[config.mk]
export PLATFORM = asap7
export DESIGN_NAME = spi_ram_gen
export DESIGN_NICKNAME = d
export VERILOG_FILES = /design/src/rtl/spi_ram_gen.sv
export SDC_FILE = /design/constraint.sdc
export NUM_CORES = 2
export LEC_CHECK = 0
export ABC_AREA = 1
export BUFFER_PORTS_ARGS = -buffer_cell BUFx2_ASAP7_75t_R
export CORE_MARGIN = 0.75
export CORE_UTILIZATION = 40
export CORNER = BC
export CTS_CLUSTER_SIZE = 8
export DETAILED_ROUTE_END_ITERATION = 12
export GPL_ROUTABILITY_DRIVEN = 0
export PLACE_DENSITY = 0.59
export RECOVER_POWER = 100
export SYNTH_ARGS = -nofsm -noshare
export SYNTH_HDL_FRONTEND = slang
export SYNTH_SLANG_ARGS = --single-unit
[constraint.sdc]
# times in ps, capacitances in fF
create_clock -name clk -period 285 [get_ports clk]
set_input_delay 14.25 -clock clk [delete_from_list [all_inputs] [get_ports clk]]
set_output_delay 14.25 -clock clk [all_outputs]
set_load 2 [all_outputs]
[src/rtl/spi_ram_gen.sv]
// spi_ram_gen: parametrised single-port RAM command slave behind an SPI
// front end. Each accepted command word carries a 2-bit opcode plus payload;
// RD_DATA returns registered read data with a one-cycle tx_valid strobe.
// Optional auto-increment lets write/read bursts stream through memory, and
// address commands that fall outside the memory are rejected with addr_err.

module spi_ram_gen #(
  parameter int DATA_WIDTH = 8,
  parameter int ADDR_WIDTH = 8,
  parameter int MEM_DEPTH  = 256,
  parameter int AUTO_INC   = 0
) (
  input  logic                  clk,
  input  logic                  reset,
  input  logic                  rx_valid,
  input  logic [DATA_WIDTH+1:0] din,
  output logic                  tx_valid,
  output logic [DATA_WIDTH-1:0] dout,
  output logic                  addr_err
);

  typedef enum logic [1:0] {
    OP_WR_ADDR = 2'b00,
    OP_WR_DATA = 2'b01,
    OP_RD_ADDR = 2'b10,
    OP_RD_DATA = 2'b11
  } opcode_e;

  typedef enum logic {
    ST_IDLE = 1'b0,
    ST_RESP = 1'b1
  } state_e;

  // Last legal address; pointer wrap compares against this explicitly so that
  // non-power-of-two depths wrap correctly.
  localparam logic [ADDR_WIDTH-1:0] LAST_ADDR = ADDR_WIDTH'(MEM_DEPTH - 1);
  // Depth widened by one bit so a full 2^ADDR_WIDTH depth is representable.
  localparam logic [ADDR_WIDTH:0]   DEPTH_LIM = (ADDR_WIDTH + 1)'(MEM_DEPTH);

  logic [DATA_WIDTH-1:0] mem [MEM_DEPTH];

  opcode_e               opcode;
  logic [DATA_WIDTH-1:0] payload;
  logic [ADDR_WIDTH-1:0] payload_addr;
  logic                  addr_ok;
  logic                  rd_accept;

  state_e                state_q, state_d;
  logic [ADDR_WIDTH-1:0] wr_ptr_q, wr_ptr_d;
  logic [ADDR_WIDTH-1:0] rd_ptr_q, rd_ptr_d;
  logic                  tx_valid_q, tx_valid_d;
  logic [DATA_WIDTH-1:0] dout_q, dout_d;
  logic                  addr_err_q, addr_err_d;
  logic                  mem_we;

  assign opcode       = opcode_e'(din[DATA_WIDTH+1:DATA_WIDTH]);
  assign payload      = din[DATA_WIDTH-1:0];
  assign payload_addr = payload[ADDR_WIDTH-1:0];
  // An address is legal only if it lies below the depth and no payload bits
  // above the pointer width are set.
  assign addr_ok      = ({1'b0, payload_addr} < DEPTH_LIM) &&
                        ((payload >> ADDR_WIDTH) == '0);
  assign rd_accept    = rx_valid && (opcode == OP_RD_DATA);

  function automatic logic [ADDR_WIDTH-1:0] next_ptr(input logic [ADDR_WIDTH-1:0] p);
    return (p == LAST_ADDR) ? '0 : p + 1'b1;
  endfunction

  // Next-state decode: command execution, pointer updates and response strobes.
  always_comb begin
    wr_ptr_d   = wr_ptr_q;
    rd_ptr_d   = rd_ptr_q;
    dout_d     = dout_q;
    addr_err_d = 1'b0;
    mem_we     = 1'b0;
    state_d    = ST_IDLE;

    unique case (state_q)
      ST_IDLE: state_d = rd_accept ? ST_RESP : ST_IDLE;
      ST_RESP: state_d = rd_accept ? ST_RESP : ST_IDLE;
      default: state_d = ST_IDLE;
    endcase

    if (rx_valid) begin
      unique case (opcode)
        OP_WR_ADDR: begin
          if (addr_ok) wr_ptr_d = payload_addr;
          else         addr_err_d = 1'b1;
        end
        OP_WR_DATA: begin
          mem_we = 1'b1;
          if (AUTO_INC != 0) wr_ptr_d = next_ptr(wr_ptr_q);
        end
        OP_RD_ADDR: begin
          if (addr_ok) rd_ptr_d = payload_addr;
          else         addr_err_d = 1'b1;
        end
        OP_RD_DATA: begin
          dout_d = mem[rd_ptr_q];
          if (AUTO_INC != 0) rd_ptr_d = next_ptr(rd_ptr_q);
        end
        default: ;
      endcase
    end

    tx_valid_d = (state_d == ST_RESP);
  end

  // Control FSM and registered outputs; reset clears pointers and strobes at once.
  always_ff @(posedge clk or posedge reset) begin
    if (reset) begin
      state_q    <= ST_IDLE;
      wr_ptr_q   <= '0;
      rd_ptr_q   <= '0;
      tx_valid_q <= 1'b0;
      dout_q     <= '0;
      addr_err_q <= 1'b0;
    end else begin
      state_q    <= state_d;
      wr_ptr_q   <= wr_ptr_d;
      rd_ptr_q   <= rd_ptr_d;
      tx_valid_q <= tx_valid_d;
      dout_q     <= dout_d;
      addr_err_q <= addr_err_d;
    end
  end

  // Memory array write port; contents deliberately survive reset.
  always_ff @(posedge clk) begin
    if (mem_we) mem[wr_ptr_q] <= payload;
  end

  assign tx_valid = tx_valid_q;
  assign dout     = dout_q;
  assign addr_err = addr_err_q;

endmodule

==> flow_metrics.py <==
metrics = {
    "global_routing": {
        "grt_pass1_vias": 88450,
        "grt_pass1_wl_um": 56330,
        "grt_use_total_pct": 11.67,
        "grt-ovfl-total": 0,
        "grt_max_degree": 68,
    },
    "critical_path": {
        "critPathRequiredTime_ps": 368,
        "end_kind": "flip-flop",
        "path_class": "reg2reg",
        "cp-start-kind": "flip-flop",
        "crit_arrival_ps": 394,
        "critPathMaxFanout": 35,
    },
    "route": {
        "ant_nets": 0,
        "vias": 102600,
        "drcViolationCount": 0,
        "drt-pass1-iter-count": 4,
        "routed_wl_um": 39340,
        "wire_per_inst_um": 3.262,
        "via_per_inst": 8.512,
        "drt_first_iter_violations": 1648,
    },
    "finish": {
        "final_cell_mix": "2281 x OA21x2, 2048 x DFFHQNx1, 1981 x NAND2x1, 1091 x AO21x1, 865 x OAI21x1",
        "nets": 11360,
        "final_common_cell": "OA21x2",
        "drive_gt1_share_pct": 32.24,
        "fill_cells": 17190,
        "insertedDiodeCount": 0,
        "final_area_mm2": 0.001625,
        "fin_util_pct": 43.84,
        "syn_to_final_growth_pct": 8.960,
    },
    "logic_synthesis": {
        "synth_compound_area_share_pct": 32.05,
        "synthXorXnorAreaFrac_pct": 0,
        "synth_comb_area_leader": "compound AO/OA/AOI/OAI gates",
        "ys.flop_type": "DFFHQNx1",
        "synth-simple-area-share_pct": 19.61,
        "ys_warn_count": 1,
        "synth.distinct_cells": 33,
        "synth_area_per_cell_um2": 0.1322,
        "synthAdderAreaFrac_pct": 0,
        "ys_seq_elements": 2073,
        "async_reset_ff_share_pct": 1.206,
        "seq_area_frac_synth_pct": 40.68,
        "netlist_area_mm2": 0.001491,
        "synth_cells": 11280,
    },
    "sta": {
        "hold_viol": 0,
        "finalSetupTns_ps": -758.8,
        "worstMarginPinSlew_ps": 293.3,
        "fin_crit_ps": 311.5,
        "setup_violations": 106,
        "fmax_mhz": 3210,
        "finalWorstSetupSlack_ps": -26.48,
        "relSlewSlack_pct": 8.328,
        "rsz0062_at_grt": "true",
        "drv_slew": 0,
        "min_period_over_period_pct": 109.3,
        "fin_skew_ps": 12.28,
    },
    "floorplanning": {
        "die_y_um": 62.56,
        "die_area_mm2": 0.003914,
        "start_util_pct": 40.23,
        "core_area_mm2": 0.003707,
        "die_width_um": 62.56,
        "io_pins": 23,
        "rows": 225,
    },
    "clock_network": {
        "path_clk_slew_ps": 9,
        "clock-sinks": 2073,
        "cts_tree": "built",
        "clockBufferDepth": 4,
        "root_buffer": "BUFx16f",
        "cts-buffers-inserted": 297,
        "htreeDepth": 5,
        "clock_latency_ps": 104,
    },
    "outcome": {
        "violations": "negative setup slack",
        "status": "finished, violations left",
    },
    "min_path": {
        "hp-class": "in2reg",
    },
    "job": {
        "max_cap_violations": 0,
    },
    "pwr": {
        "power_uw": 38880,
        "powerDensity_mw_per_mm2": 23930,
        "leakage_uw": 1.125,
        "peakVddDrop_v": 0.008216,
    },
    "placement": {
        "port_buffers": 21,
        "placed_area_mm2": 0.001482,
        "dp_hpwl_um": 24910,
    },
}
-- area by class of cell --
cell class | count | area [um^2] | area share, %
Clock buffer | 313 | 128.7 | 7.919
Clock inverter | 21 | 5.584 | 0.3436
Tap cell | 677 | 19.74 | 1.215
Sequential cell | 2073 | 606.7 | 37.33
Multi-Input combinational cell | 7841 | 766.8 | 47.19
Timing Repair inverter | 2 | 0.2333 | 0.01436
Timing Repair Buffer | 737 | 79.36 | 4.884
Inverter | 369 | 16.81 | 1.034
Tie cell | 26 | 1.137 | 0.06998
-- metrics by stage --
step,std cells,hold WS (ps),setup slack [ps]
after detailed placement,11600,43.61,-13.44
after floorplan,11310,35.19,49.93
after CTS,12040,0.8920,-5.888
after global routing,12060,13.86,-23.83
final,12060,23.02,-26.48
after global placement,11600,43.74,-12.36
-- report_power, final --
part	internal (uW)	switching (uW)
clock	13700	5290
combinational	3310	4480
sequential	11800	299
total	28800	10100
-- path summary, 6_finish.rpt --
kind / depth (start not counted) / slack, ps / endpoint / start
hold reg to reg: 2 / 44 / mem[170][4] / mem[170][4]
max in group asynchronous: 11 / 189 / dout[3] / reset
min in group asynchronous: 10 / 24 / rd_ptr_q[4] / reset
setup / recovery: 13 / -26 / dout[6] / rd_ptr_q[0]
setup reg to reg: 13 / -26 / dout[6] / rd_ptr_q[0]
hold / removal: 7 / 23 / mem[7][2] / din[2]
-- critical path, stage by stage, from the launching register on --
cell	delay, ps
DFFASRHQNx1	47
BUFx6f	20
BUFx3	16
BUFx6f	15
BUFx10	26
AO21x1	25
AO21x1	18
AOI21x1	10
OAI21x1	11
AOI21x1	13
NOR2x1	16
OAI21x1	18
NOR2x1	13
OAI21x1	10
-- synthesized netlist by cell type, types with 2 or more instances --
master,count,area [um^2]
OA21x2,2281,232.8
DFFHQNx1,2048,597.2
NAND2x1,1918,167.8
AO21x1,1091,95.44
OAI21x1,865,100.9
NOR2x1,837,73.22
BUFx2,472,34.41
INVx1,365,15.97
AOI21x1,283,33.01
BUFx3,214,18.72
BUFx6f,207,30.18
NAND2x2,160,23.33
OR2x2,109,9.535
AND3x1,99,8.661
AND2x2,81,7.086
AOI211x1,51,8.923
BUFx4f,49,5.715
OAI22x1,33,4.811
DFFASRHQNx1,25,9.477
BUFx4,21,2.143
BUFx12f,20,5.249
BUFx5,13,1.516
NOR3x1,12,1.925
AOI22x1,10,1.458
AND2x4,5,0.7290
OA22x2,4,0.5832
INVx2,2,0.1166
-- kinds of logic after synthesis --
kind of cell / after synthesis
and+or+nand+nor: 3223
DFF: 2073
other: 2
AOI/OAI and AO/OA: 4618
buffers and inverters: 1365
-- flip-flops by register name, summed over array words and instances (netlist names) --
signal / count
dout: 8
mem: 2048
rd_ptr_q: 8
tx_valid: 1
wr_ptr_q: 8
-- per-layer routing --
metal  track usage [%]  vias up  wire length, um
M1                   -    37440                -
M2               28.58    59120            15860
M3               24.19     5512            19370
M4               2.356      564             3447
M5               1.438        0              660
M6                   0        0                0
M7                   0        -                0
-- repair_timing --
| action | CTS | global route |
|---|---|---|
| setup buffers | 14 | 18 |
| gates cloned | 4 | 6 |
| hold buffers | 81 | 0 |
| endpoints found under the setup margin | 8 | 8 |
| gates resized for setup | 61 | 32 |
| hold endpoints to repair | 1352 | 0 |
| pin swaps | 21 | 56 |
Power figures use the tool's default switching activity.
